[config.mk]
export PLATFORM = asap7
export DESIGN_NAME = z_cla_pipe_adder
export DESIGN_NICKNAME = d
export VERILOG_FILES = /design/src/rtl/z_cla_pipe_adder.sv
export SDC_FILE = /design/constraint.sdc
export NUM_CORES = 1
export LEC_CHECK = 0
export ABC_CLOCK_PERIOD_IN_PS = 290
export BUFFER_PORTS_ARGS = -buffer_cell BUFx2_ASAP7_75t_R
export CAP_MARGIN = 20
export CORE_MARGIN = 0.5
export CORE_UTILIZATION = 30
export CORNER = BC
export CTS_CLUSTER_SIZE = 40
export DETAILED_ROUTE_END_ITERATION = 10
export GPL_ROUTABILITY_DRIVEN = 0
export PLACE_DENSITY = 0.51
export SLEW_MARGIN = 15
export SYNTH_ARGS = -nofsm -noshare
export SYNTH_HDL_FRONTEND = slang
export SYNTH_SLANG_ARGS = --single-unit
[constraint.sdc]
# times in ps, capacitances in fF
create_clock -name clk -period 290 [get_ports clk]
set_clock_uncertainty 10 [all_clocks]
set_input_delay 29 -clock clk [delete_from_list [all_inputs] [get_ports clk]]
set_output_delay 29 -clock clk [all_outputs]
set_load 1 [all_outputs]
[src/rtl/z_cla_pipe_adder.sv]
// z_cla_pipe_adder: pipelined carry-lookahead adder/subtractor.
//
// The operand word is split into WIDTH/GROUP lookahead groups. Each pipeline
// stage resolves a fixed slice of groups: it turns that slice's pending g/p
// bits into sum bits using the carry left by the previous stage, then hands
// the next boundary carry on. The last stage's register drives the outputs.
// Every stage holds while the output is valid and not accepted, so in_ready
// is the pipeline advance enable.
//
// Optional feature: define Z_CLA_OVF_EN to compute and pipeline the signed
// overflow flag. Without it, overflow is tied to 0 and the carry into the MSB
// is not stored anywhere.
module z_cla_pipe_adder #(
  parameter int WIDTH  = 16,
  parameter int GROUP  = 4,
  parameter int STAGES = 2
) (
  input  logic             clk,
  input  logic             rst_n,
  input  logic             in_valid,
  output logic             in_ready,
  input  logic [WIDTH-1:0] a,
  input  logic [WIDTH-1:0] b,
  input  logic             c_in,
  input  logic             sub,
  output logic             out_valid,
  input  logic             out_ready,
  output logic [WIDTH-1:0] sum,
  output logic             c_out,
  output logic             overflow
);

  localparam int NGROUPS = WIDTH / GROUP;
  // Groups resolved per stage; a trailing stage may get fewer groups, or none.
  localparam int GPS     = (NGROUPS + STAGES - 1) / STAGES;

  // One pipeline slot. Sum bits of unresolved groups are still zero, and the
  // g/p bits of resolved groups are no longer needed.
  typedef struct packed {
    logic             valid;
    logic [WIDTH-1:0] s;
    logic [WIDTH-1:0] g;
    logic [WIDTH-1:0] p;
    logic             c;      // carry into the first unresolved group; carry out of the MSB at the end
`ifdef Z_CLA_OVF_EN
    logic             c_msb;  // carry into bit WIDTH-1, captured when the top group is resolved
`endif
  } stage_t;

  logic [WIDTH-1:0] w_b_eff;
  stage_t           w_head;
  stage_t           w_next  [STAGES];
  stage_t           r_stage [STAGES];
  logic             w_advance;

  // The whole pipeline moves together. A bubble in the output slot never
  // blocks it, and a stalled result holds every stage behind it.
  assign w_advance = !r_stage[STAGES-1].valid || out_ready;
  assign in_ready  = w_advance;

  // Form the effective operand and the per-bit generate/propagate vectors.
  // NOTE: every variable assigned in a combinational block gets a default
  // first, so no path can leave it holding its old value (an inferred latch).
  always_comb begin
    w_b_eff      = sub ? ~b : b;
    w_head       = '0;
    w_head.valid = in_valid;
    w_head.g     = a & w_b_eff;
    w_head.p     = a ^ w_b_eff;
    w_head.c     = c_in ^ sub;
  end

  // Resolve each stage's slice of groups using the boundary carry it is given.
  always_comb begin
    stage_t v_in;
    logic   v_carry;
    logic   v_bit_c;
    logic   v_gg;
    logic   v_gp;
    v_in    = '0;
    v_carry = 1'b0;
    v_bit_c = 1'b0;
    v_gg    = 1'b0;
    v_gp    = 1'b0;
    for (int k = 0; k < STAGES; k++) begin
      v_in      = (k == 0) ? w_head : r_stage[(k == 0) ? 0 : k - 1];
      w_next[k] = v_in;
      v_carry   = v_in.c;
      for (int j = k * GPS; j < (k + 1) * GPS && j < NGROUPS; j++) begin
        // Bit carries inside the group produce the sum bits; the group's own
        // G/P give the carry out as G | (P & carry in).
        v_bit_c = v_carry;
        v_gg    = 1'b0;
        v_gp    = 1'b1;
        for (int i = 0; i < GROUP; i++) begin
          w_next[k].s[j*GROUP+i] = v_in.p[j*GROUP+i] ^ v_bit_c;
`ifdef Z_CLA_OVF_EN
          if (j * GROUP + i == WIDTH - 1) begin
            w_next[k].c_msb = v_bit_c;
          end
`endif
          v_bit_c = v_in.g[j*GROUP+i] | (v_in.p[j*GROUP+i] & v_bit_c);
          v_gg    = v_in.g[j*GROUP+i] | (v_in.p[j*GROUP+i] & v_gg);
          v_gp    = v_gp & v_in.p[j*GROUP+i];
        end
        v_carry = v_gg | (v_gp & v_carry);
      end
      w_next[k].c = v_carry;
    end
  end

  // Pipeline registers: advance all stages together or hold them all.
  // NOTE: the data fields are reset too, not only the valid bits, because
  // sum/c_out/overflow come straight from the last stage and must read 0
  // during reset.
  // NOTE: sequential state uses non-blocking assignments so that every stage
  // samples its neighbour's value from before the edge.
  always_ff @(posedge clk or negedge rst_n) begin
    if (!rst_n) begin
      for (int k = 0; k < STAGES; k++) begin
        r_stage[k] <= '0;
      end
    end else if (w_advance) begin
      for (int k = 0; k < STAGES; k++) begin
        r_stage[k] <= w_next[k];
      end
    end
  end

  assign out_valid = r_stage[STAGES-1].valid;
  assign sum       = r_stage[STAGES-1].s;
  assign c_out     = r_stage[STAGES-1].c;

`ifdef Z_CLA_OVF_EN
  assign overflow  = r_stage[STAGES-1].c_msb ^ r_stage[STAGES-1].c;
`else
  assign overflow  = 1'b0;
`endif

endmodule
## Word level (Yosys, flattened, before mapping)

Cells that the tools add are included.

| word-level totals | value |
|---|---|
| register bits after elaboration | 60 |
| bits of input ports | 38 |
| output and inout port bits | 20 |
| logic and storage cells | 99 |

| operators by class | value |
|---|---|
| mux-type cells | 1 |
| bitwise logic cells | 88 |
| reductions and logical operators | 2 |

Operators with widths:

| kind | count |
|---|---|
| $and A1 B1 Y1 | 40 |
| $or A1 B1 Y1 | 28 |
| $xor A1 B1 Y1 | 17 |
| $and A16 B16 Y16 | 1 |
| $mux W16 | 1 |
| $not A16 Y16 | 1 |
| $xor A16 B16 Y16 | 1 |
| $logic_not A1 Y1 | 1 |
| $logic_or A1 B1 Y1 | 1 |

## Longest topological paths before layout

Gate-level depths: netlist of run 1.

| logic depth | value |
|---|---|
| word-level depth | 17 |
| gate-level depth with buffers | 11 |
| gate-level depth less buffers | 10 |

## Least setup slack after synthesis of run 1

No wires, ideal clock.

| path | value |
|---|---|
| kind | input to register |
| start | input a[3] |
| end | register r_stage[89] (netlist bit) |
| setup time | 14.8 ps |
| data arrival time | 233.9 ps |
| required time | 265.2 ps |
| slack | 31.3 ps |
| stages | 9 |
| path buffers | 0 |
| path through | XOR2x2 > OA211x2 > AO21x1 > AO32x1 > INVx1 > FAx1 > FAx1 > FAx1 > AO21x1 |

RTL lines:

| element | line | RTL |
|---|---|---|
| from (decl) | 22 | `input logic [WIDTH-1:0] a,` |
| to (signal, indexed assignment) | 125 | `r_stage[k] <= w_next[k];` |
| to (decl) | 53 | `stage_t r_stage [STAGES];` |

==> impl_metrics.py, run 1 <==
metrics = {
    "route": {
        "via_count": 2462,
        "routed_via_density": 5.35,
        "drt_iter0_drc": 44,
        "drt-total-wl_um": 644,
        "ant_nets": 0,
        "drcViolationCount": 0,
        "wl_per_cell_um": 1.40,
        "drtPass1Iterations": 3,
    },
    "sta": {
        "fin_ws_ps": 55.9,
        "setup-tns-final_ps": 0,
        "slew_viol_final": 0,
        "clock.fmax_ghz": 4.27,
        "worst_pin_slew_ps": 145,
        "hold_slack_ps": 0.856,
        "timing.final.crit_share": 0.807,
        "relSlewSlack": 0.546,
        "min_period_ps": 234,
        "setup_violations": 0,
        "rsz0062_at_grt": "false",
        "hold_viol_final": 0,
    },
    "finish": {
        "final_nets": 419,
        "drive_above_1_share": 0.431,
        "fill_cells": 694,
        "antenna_cells": 0,
        "area_growth_pct": 21.2,
    },
    "floorplanning": {
        "ios": 58,
        "die_w_um": 12.6,
        "start_util": 0.308,
        "core_um2": 130,
        "fp-row-count": 42,
        "die_y_um": 12.6,
        "dieArea_um2": 158,
    },
    "clock_tree": {
        "clk_latency_ps": 43,
        "cts_buffers": 5,
        "cts.sinks": 44,
        "ctsLongestPathBuffers": 2,
        "htree_levels": 2,
        "cts_tree": "built",
        "clk_pin_slew_worst_paths_ps": 20,
        "clock-root-buffer": "BUFx4",
        "ctsResizeCount": 0,
    },
    "synth": {
        "ys_types": 34,
        "ys.flop_type": "DFFASRHQNx1",
        "netlist_area_um2": 40.2,
        "synth_fa_ha_area_frac": 0.0403,
        "synth_cells": 281,
        "syn_area_per_cell_um2": 0.143,
        "ys_async_sr_fraction": 1.00,
        "synth_warnings": 1,
        "synth-simple-area-share": 0.121,
        "synthXorXnorAreaFrac": 0.149,
        "synth_comb_area_leader": "compound AO/OA/AOI/OAI gates",
        "yosysSeqAreaShare": 0.415,
        "ys_seq_elements": 44,
        "synth-compound-area-share": 0.175,
    },
    "setup_path": {
        "r2r-end": "sum[15]$_DFFE_PN0P_",
        "r2r_slack_ps": 95,
        "crit_required_ps": 311,
        "slowest_stage": "FAx1",
        "worstPathMaxFanout": 3,
        "worstPathCellList": "BUFx2 > XOR2x2 > OA211x2 > AO21x1 > AO32x1 > INVx1 > FAx1 > FAx1 > FAx1 > AO21x1",
        "crit_type": "input pin to flop",
        "startpoint_type": "input pin",
        "cp.arrival_ps": 255,
        "rr_worst_depth": 5,
        "path_common_cell": "FAx1",
        "reg2reg_from": "r_stage[61]$_DFFE_PN0P_",
        "endpoint_kind": "flop",
        "cpPeakStageDelay_ps": 42,
    },
    "global_routing": {
        "gr-usage-all-layers": 0.0542,
        "grt_pass1_wl_um": 1110,
        "grt-ovfl-total": 0,
        "grt_max_degree": 45,
        "grt_pass1_vias": 2551,
    },
    "hold_path": {
        "min_delay_path_depth": 3,
        "worstHoldStart": "a[1]",
        "hold_path_end": "r_stage[84]$_DFFE_PN0P_",
        "hold_path_class": "input pin to flop",
    },
    "job": {
        "max_cap_viol_count": 0,
    },
    "outcome": {
        "outcome": "completed",
    },
    "power": {
        "p_total_uw": 828,
        "peakVddDrop_v": 0.00355,
        "p_per_area_nw_per_um2": 17000,
        "leakagePower_nw": 25.0,
    },
    "placement": {
        "pre_cts_ws_ps": 10.1,
        "port_buffers": 56,
        "place_hpwl_um": 477,
    },
}
layer usage:
layer	vias to the layer above	track usage	routed length (um)
M7	-	0	0
M6	0	0	0
M5	0	0.0161	21
M4	33	0.0224	41
M3	90	0.107	313
M2	1338	0.119	268
M1	1001	-	-
layout by cell type, fill, tap and decap left out:
cell,Yosys,layout
INVx4,0,1
XNOR2x1,1,1
XOR2x1,2,2
OAI21x1,3,3
AOI21x1,5,5
OR2x2,2,2
AO32x1,1,1
OA211x2,3,3
TIELOx1,1,1
AND3x1,6,6
XNOR2x2,6,6
BUFx12,0,1
BUFx6f,1,2
DFFASRHQNx1,44,44
BUFx3,0,3
FAx1,6,6
OA31x2,1,1
AND2x2,14,14
OR3x1,4,4
AND4x1,1,1
AOI22x1,1,1
TIEHIx1,1,44
OR4x1,1,1
AO21x1,24,24
BUFx2,26,67
INVx3,0,1
INVx1,40,40
XOR2x2,28,28
AO22x1,3,3
MAJx2,3,3
OA21x2,22,22
NOR2x1,6,6
NAND2x1,20,20
AO221x2,1,1
AO221x1,1,1
BUFx4,0,5
AND3x2,1,1
OA221x2,1,1
flip-flops by register name (all words and copies together), names as in the netlist:
register	flops
r_stage	26
sum	16
c_out	1
out_valid	1
synthesized netlist by cell type (all sizes together), types with 3 or more instances:
master / number / area share
AND2: 14 / 0.030
AND3: 7 / 0.016
AO21: 24 / 0.052
AO22: 3 / 0.0098
AOI21: 5 / 0.015
BUF: 28 / 0.054
DFFASRHQN: 44 / 0.42
FA: 6 / 0.030
INV: 40 / 0.044
MAJ: 3 / 0.0098
NAND2: 20 / 0.044
NOR2: 6 / 0.013
OA21: 22 / 0.056
OA211: 3 / 0.0087
OAI21: 3 / 0.0087
OR3: 4 / 0.0087
XNOR2: 7 / 0.028
XOR2: 30 / 0.12
cell type report:
type	count	area, um2	area share
flip-flops and latches	44	16.7	0.343
tie cells	45	1.97	0.0404
multi-input cells	167	19.5	0.400
clock inverters	2	0.160	0.00329
well taps	84	2.45	0.0503
clock buffers	6	0.744	0.0153
repair buffers	72	5.44	0.112
inverters	40	1.75	0.0359
cell families after synthesis:
group                      Yosys count
and+or+nand+nor                     55
adders and majority gates            9
AOI/OAI and AO/OA                   66
other                                2
xor gates and xnor gates            37
buffers and inverters               68
DFF                                 44
worst max-delay path, delay by kind of cell:
family          cells  cell delay [ps]
compound gates      4               83
xor+xnor            1               23
fa+ha+maj           3               96
buf+inv             2               24
worst max-delay path by stage:
| stage | from | to | slack, ps |
|---|---|---|---|
| final | b[3] | r_stage[89]$_DFFE_PN0P_ | 56 |
| after global routing | b[3] | r_stage[89]$_DFFE_PN0P_ | 49 |
| after CTS | b[3] | r_stage[89]$_DFFE_PN0P_ | 56 |
| after detailed placement | b[3] | r_stage[89]$_DFFE_PN0P_ | 10 |
| after global placement | b[3] | r_stage[89]$_DFFE_PN0P_ | 12 |
| after floorplan | a[3] | r_stage[89]$_DFFE_PN0P_ | 31 |
metrics by stage:
| step | cells | instance area (um2) | utilization |
|---|---|---|---|
| detailed placement | 441 | 47.0 | 0.360 |
| floorplan | 324 | 42.0 | - |
| global placement | 441 | 47.0 | 0.360 |
| CTS | 460 | 48.7 | 0.373 |
| finish | 460 | 48.7 | 0.373 |
| global route | 460 | 48.7 | 0.373 |
report_power, final:
part	internal, mW	total (mW)	leakage [nW]	switching [mW]
registers	0.294	0.335	5.18	0.0403
logic	0.200	0.344	19.1	0.144
clock network	0.0687	0.149	0.723	0.0806
what timing repair did:
action	CTS	global route
endpoints found under the hold margin	10	0
setup buffers	0	0
hold buffers	11	0
(Power assumes the default switching activity.)
==> run 2, diff against run 1 <==
Settings changed: ABC_CLOCK_PERIOD_IN_PS 290 to 197, PLACE_DENSITY 0.51 to 0.53.
Clock period 290 ps to 197 ps, I/O delays scaled along.
==> impl_metrics.py, run 2 (synthesized netlist as in run 1, its figures left out) <==
metrics = {
    "outcome": {
        "outcome": "finished with violations",
        "violations": "hold timing, setup timing",
    },
    "finish": {
        "layout_common_cells": "74 x BUFx2, 44 x DFFASRHQNx1, 44 x TIEHIx1",
        "final_nets": 450,
        "post-route-util": 0.398,
        "largest_register_ffs": 26,
        "area_growth_pct": 29.3,
        "drive_above_1_share": 0.479,
        "largest-register": "r_stage",
        "finalNonFillerCells": 491,
        "final_common_cell": "BUFx2",
        "antenna_cells": 0,
    },
    "sta": {
        "fin_ws_ps": -5.80,
        "rsz0062_at_grt": "true",
        "timing.final.crit_share": 1.03,
        "hold_viol_final": 5,
        "slew_viol_final": 0,
        "min_period_ps": 203,
        "relSlewSlack": 0.442,
        "setup_violations": 2,
        "hold_slack_ps": -7.04,
        "worst_pin_slew_ps": 179,
        "clock.fmax_ghz": 4.93,
    },
    "clock_tree": {
        "htree_levels": 2,
        "cts_buffers": 5,
        "clock-root-buffer": "BUFx4",
        "cts.sinks": 44,
        "clk_latency_ps": 43,
        "ctsLongestPathBuffers": 2,
        "clk_pin_slew_worst_paths_ps": 19,
        "cts_tree": "built",
    },
    "setup_path": {
        "endpoint_kind": "flop",
        "worstPathMaxFanout": 2,
        "startpoint_type": "input pin",
        "cp.arrival_ps": 223,
        "crit_required_ps": 217,
        "crit_type": "input pin to flop",
    },
    "floorplanning": {
        "start_util": 0.308,
        "die_w_um": 12.6,
        "fp-row-count": 42,
        "dieArea_um2": 158,
        "die_y_um": 12.6,
        "core_um2": 130,
        "ios": 58,
    },
    "route": {
        "ant_nets": 0,
        "drt_iter0_drc": 56,
        "drt-total-wl_um": 697,
        "wl_per_cell_um": 1.42,
        "drtPass1Iterations": 2,
        "routed_via_density": 5.47,
        "via_count": 2684,
        "drcViolationCount": 0,
    },
    "global_routing": {
        "grt_pass1_vias": 2680,
        "gr-usage-all-layers": 0.0562,
        "grt_max_degree": 45,
        "grt_pass1_wl_um": 1180,
        "grt-ovfl-total": 0,
    },
    "power": {
        "leakagePower_nw": 27.8,
        "peakVddDrop_v": 0.00517,
        "p_per_area_nw_per_um2": 25100,
    },
    "placement": {
        "port_buffers": 56,
        "place_hpwl_um": 496,
        "post-place-cells": 459,
    },
    "hold_path": {
        "hold_path_class": "input pin to async pin",
    },
    "job": {
        "max_cap_viol_count": 0,
    },
}
run 2: changes by cell type in the layout (fill, tap and decap cells not counted):
| cell | change |
|---|---|
| BUFx10 | +1 |
| BUFx12 | +1 |
| BUFx12f | +1 |
| BUFx2 | +7 |
| BUFx3 | +20 |
| BUFx4 | +1 |
| BUFx6f | +1 |
| BUFx8 | +1 |
| INVx1 | -2 |
| INVx2 | +2 |
| INVx3 | -1 |
| INVx4 | -1 |
run 2: cell type report:
class                           count  area, um2
Sequential cell                    44       16.7
Clock buffer                        8       1.15
Tie cell                           45       1.97
Timing Repair Buffer              103       8.41
Fill cell                         687       78.5
Inverter                           40       1.78
Multi-Input combinational cell    167       19.5
Tap cell                           84       2.45
run 2: worst paths after layout:
kind / cells after the start / slack, ps / startpoint / end
hold / removal: 2 / -7 / rst_n / c_out$_DFFE_PN0P_
max in group asynchronous: 2 / 135 / rst_n / sum[2]$_DFFE_PN0P_
min in group clk: 4 / 1 / a[14] / r_stage[81]$_DFFE_PN0P_
setup reg to reg: 5 / 6 / r_stage[61]$_DFFE_PN0P_ / sum[15]$_DFFE_PN0P_
hold reg to reg: 1 / 28 / r_stage[99]$_DFFE_PN0P_ / out_valid$_DFFE_PN0P_
setup / recovery: 11 / -6 / b[3] / r_stage[90]$_DFFE_PN0P_
run 2: report_power, final:
part	switching, mW	internal, mW	total (mW)	leakage, nW
combinational	0.228	0.324	0.552	21.6
sequential	0.0539	0.434	0.488	5.18
clock	0.110	0.152	0.262	0.989
total	0.392	0.910	1.30	27.8
run 2: repair_timing:
item	4_1_cts	5_1_grt
endpoints found under the setup margin	3	3
hold endpoints to repair	57	2
resized for setup	8	3
gates cloned	0	1
pin swaps	8	5
setup buffers	1	1
hold buffers	19	2
run 2: per-layer routing:
layer / up-vias / track usage / wire length, um
M1: 1061 / - / -
M2: 1500 / 0.127 / 288
M5: 0 / 0.0143 / 17
M4: 33 / 0.0204 / 40
M3: 90 / 0.112 / 351
M6: 0 / 0 / 0
M7: - / 0 / 0
run 2: per-stage QoR:
stage                     power, mW  hold WS, ps  worst slack [ps]  TNS [ps]  instance area, um2
final                          1.30        -7.04             -5.80     -11.6                51.9
after global routing           1.35        0.279             -8.73     -16.8                51.9
after CTS                      1.31        0.378             -6.60     -11.0                51.6
after detailed placement       1.04         25.1             -56.7      -197                48.6
after global placement         1.03         25.3             -55.6      -193                48.6
after floorplan               0.944        -7.20             -39.9      -124                42.3
run 2: worst max-delay path, cell delays in order:
cell,delay [ps]
BUFx12f,10
XOR2x2,24
OA211x2,20
AO21x1,13
AO32x1,21
INVx2,7
FAx1,23
FAx1,23
FAx1,26
XOR2x1,19
OA21x2,17
==> run 3, diff against run 2 <==
Settings changed: ABC_CLOCK_PERIOD_IN_PS 197 to 190, CAP_MARGIN 20 to 10, PLACE_DENSITY 0.53 to unset.
Clock period 197 ps to 190 ps, I/O delays scaled along.
==> impl_metrics.py, run 3 (synthesized netlist as in run 1, its figures left out) <==
metrics = {
    "placement": {
        "port_buffers": 56,
        "place_hpwl_um": 507,
        "post-place-cells": 460,
    },
    "sta": {
        "slew_viol_final": 0,
        "timing.final.crit_share": 1.08,
        "rsz0062_at_grt": "true",
        "worst_pin_slew_ps": 147,
        "relSlewSlack": 0.541,
        "fin_ws_ps": -14.4,
        "clock.fmax_ghz": 4.89,
        "hold_viol_final": 0,
        "hold_slack_ps": 0.812,
        "min_period_ps": 204,
        "setup-tns-final_ps": -27.4,
        "setup_violations": 2,
    },
    "route": {
        "routed_via_density": 5.41,
        "drt_iter0_drc": 66,
        "drt-total-wl_um": 668,
        "drtPass1Iterations": 2,
        "via_count": 2678,
        "wl_per_cell_um": 1.35,
        "ant_nets": 0,
        "drcViolationCount": 0,
    },
    "global_routing": {
        "grt_pass1_wl_um": 1140,
        "grt_max_degree": 45,
        "grt_pass1_vias": 2657,
        "gr-usage-all-layers": 0.0547,
        "grt-ovfl-total": 0,
    },
    "setup_path": {
        "rr_worst_depth": 5,
        "reg2reg_from": "r_stage[61]$_DFFE_PN0P_",
        "crit_buf_inv": 2,
        "worstPathMaxFanout": 2,
        "endpoint_kind": "flop",
        "crit_required_ps": 210,
        "cp_top_family": "compound AO/OA/AOI/OAI gates",
        "worstPathCellList": "BUFx12f > XOR2x2 > OA211x2 > AO21x1 > AO32x1 > INVx1 > FAx1 > FAx1 > FAx1 > AO21x1",
        "startpoint_type": "input pin",
        "r2r-end": "sum[15]$_DFFE_PN0P_",
        "cp.arrival_ps": 224,
        "cpPeakStageDelay_ps": 37,
        "slowest_stage": "FAx1",
        "path_common_cell": "FAx1",
        "r2r_slack_ps": 7,
        "crit_type": "input pin to flop",
    },
    "clock_tree": {
        "cts_tree": "built",
        "clk_pin_slew_worst_paths_ps": 18,
        "ctsLongestPathBuffers": 2,
        "cts.sinks": 44,
        "cts_buffers": 5,
        "clk_latency_ps": 42,
        "htree_levels": 2,
        "clock-root-buffer": "BUFx4",
    },
    "finish": {
        "layout_common_cells": "78 x BUFx2, 44 x DFFASRHQNx1, 44 x TIEHIx1",
        "largest_register_ffs": 26,
        "multiInputGateArea_um2": 19.5,
        "drive_above_1_share": 0.482,
        "antenna_cells": 0,
        "regArea_um2": 16.7,
        "area_growth_pct": 29.5,
        "fill_cells": 672,
        "final_nets": 454,
        "final_common_cell": "BUFx2",
        "finalNonFillerCells": 495,
        "largest-register": "r_stage",
    },
    "floorplanning": {
        "ios": 58,
        "start_util": 0.308,
        "dieArea_um2": 158,
        "die_y_um": 12.6,
        "fp-row-count": 42,
        "die_w_um": 12.6,
        "core_um2": 130,
    },
    "outcome": {
        "violations": "setup timing",
        "outcome": "finished with violations",
    },
    "power": {
        "leakagePower_nw": 27.8,
        "p_per_area_nw_per_um2": 24800,
        "peakVddDrop_v": 0.00545,
        "p_total_mw": 1.29,
    },
    "hold_path": {
        "hold_path_end": "r_stage[79]$_DFFE_PN0P_",
        "worstHoldStart": "a[12]",
        "min_delay_path_depth": 4,
        "hold_path_class": "input pin to flop",
    },
    "job": {
        "max_cap_viol_count": 0,
    },
}
[run 3: worst max path at each step]
| stage | start | endpoint | depth (start not counted) |
|---|---|---|---|
| 6_report | b[3] | r_stage[89]$_DFFE_PN0P_ | 10 |
| 5_1_grt | b[3] | r_stage[89]$_DFFE_PN0P_ | 10 |
| 4_1_cts | b[3] | r_stage[89]$_DFFE_PN0P_ | 10 |
| 3_5_place_dp | b[3] | r_stage[89]$_DFFE_PN0P_ | 10 |
| 3_3_place_gp | b[3] | r_stage[89]$_DFFE_PN0P_ | 10 |
| 2_1_floorplan | a[3] | r_stage[89]$_DFFE_PN0P_ | 9 |
[run 3: power by group]
group | switching, mW | internal (mW)
Clock | 0.112 | 0.0969
Combinational | 0.237 | 0.340
Sequential | 0.0547 | 0.450
Total | 0.403 | 0.887
[run 3: timing repair]
action                                 4_1_cts  5_1_grt
gates resized for setup                     10        0
pin swaps                                    8        6
hold buffers                                20        4
setup endpoints to repair                    3        4
endpoints found under the hold margin       64        4
setup buffers                                2        1
[run 3: worst min-delay path, stage by stage]
cell	delay (ps)
BUFx2	10
BUFx2	13
AND3x1	10
AO21x1	13
[run 3: layer usage]
layer / up-vias / track usage / wire [um]
M1: 1068 / - / -
M2: 1466 / 0.118 / 269
M3: 104 / 0.114 / 335
M4: 40 / 0.0169 / 38
M5: 0 / 0.0177 / 25
M6: 0 / 0 / 0
M7: - / 0 / 0
[run 3: final cells by class]
type	instances	share of cell area
Clock inverter	1	0.00168
Clock buffer	7	0.0146
Multi-Input combinational cell	167	0.375
Inverter	40	0.0339
Sequential cell	44	0.321
Tie cell	45	0.0378
Tap cell	84	0.0471
Timing Repair Buffer	107	0.170
[run 3: through the flow]
step                utilization  cell area [um2]  setup slack [ps]
finish                    0.399             52.0             -14.4
detailed placement        0.374             48.8             -64.2
global placement          0.374             48.8             -62.1
floorplan                     -             42.3             -46.2
global route              0.399             52.0             -17.6
CTS                       0.396             51.6             -14.1
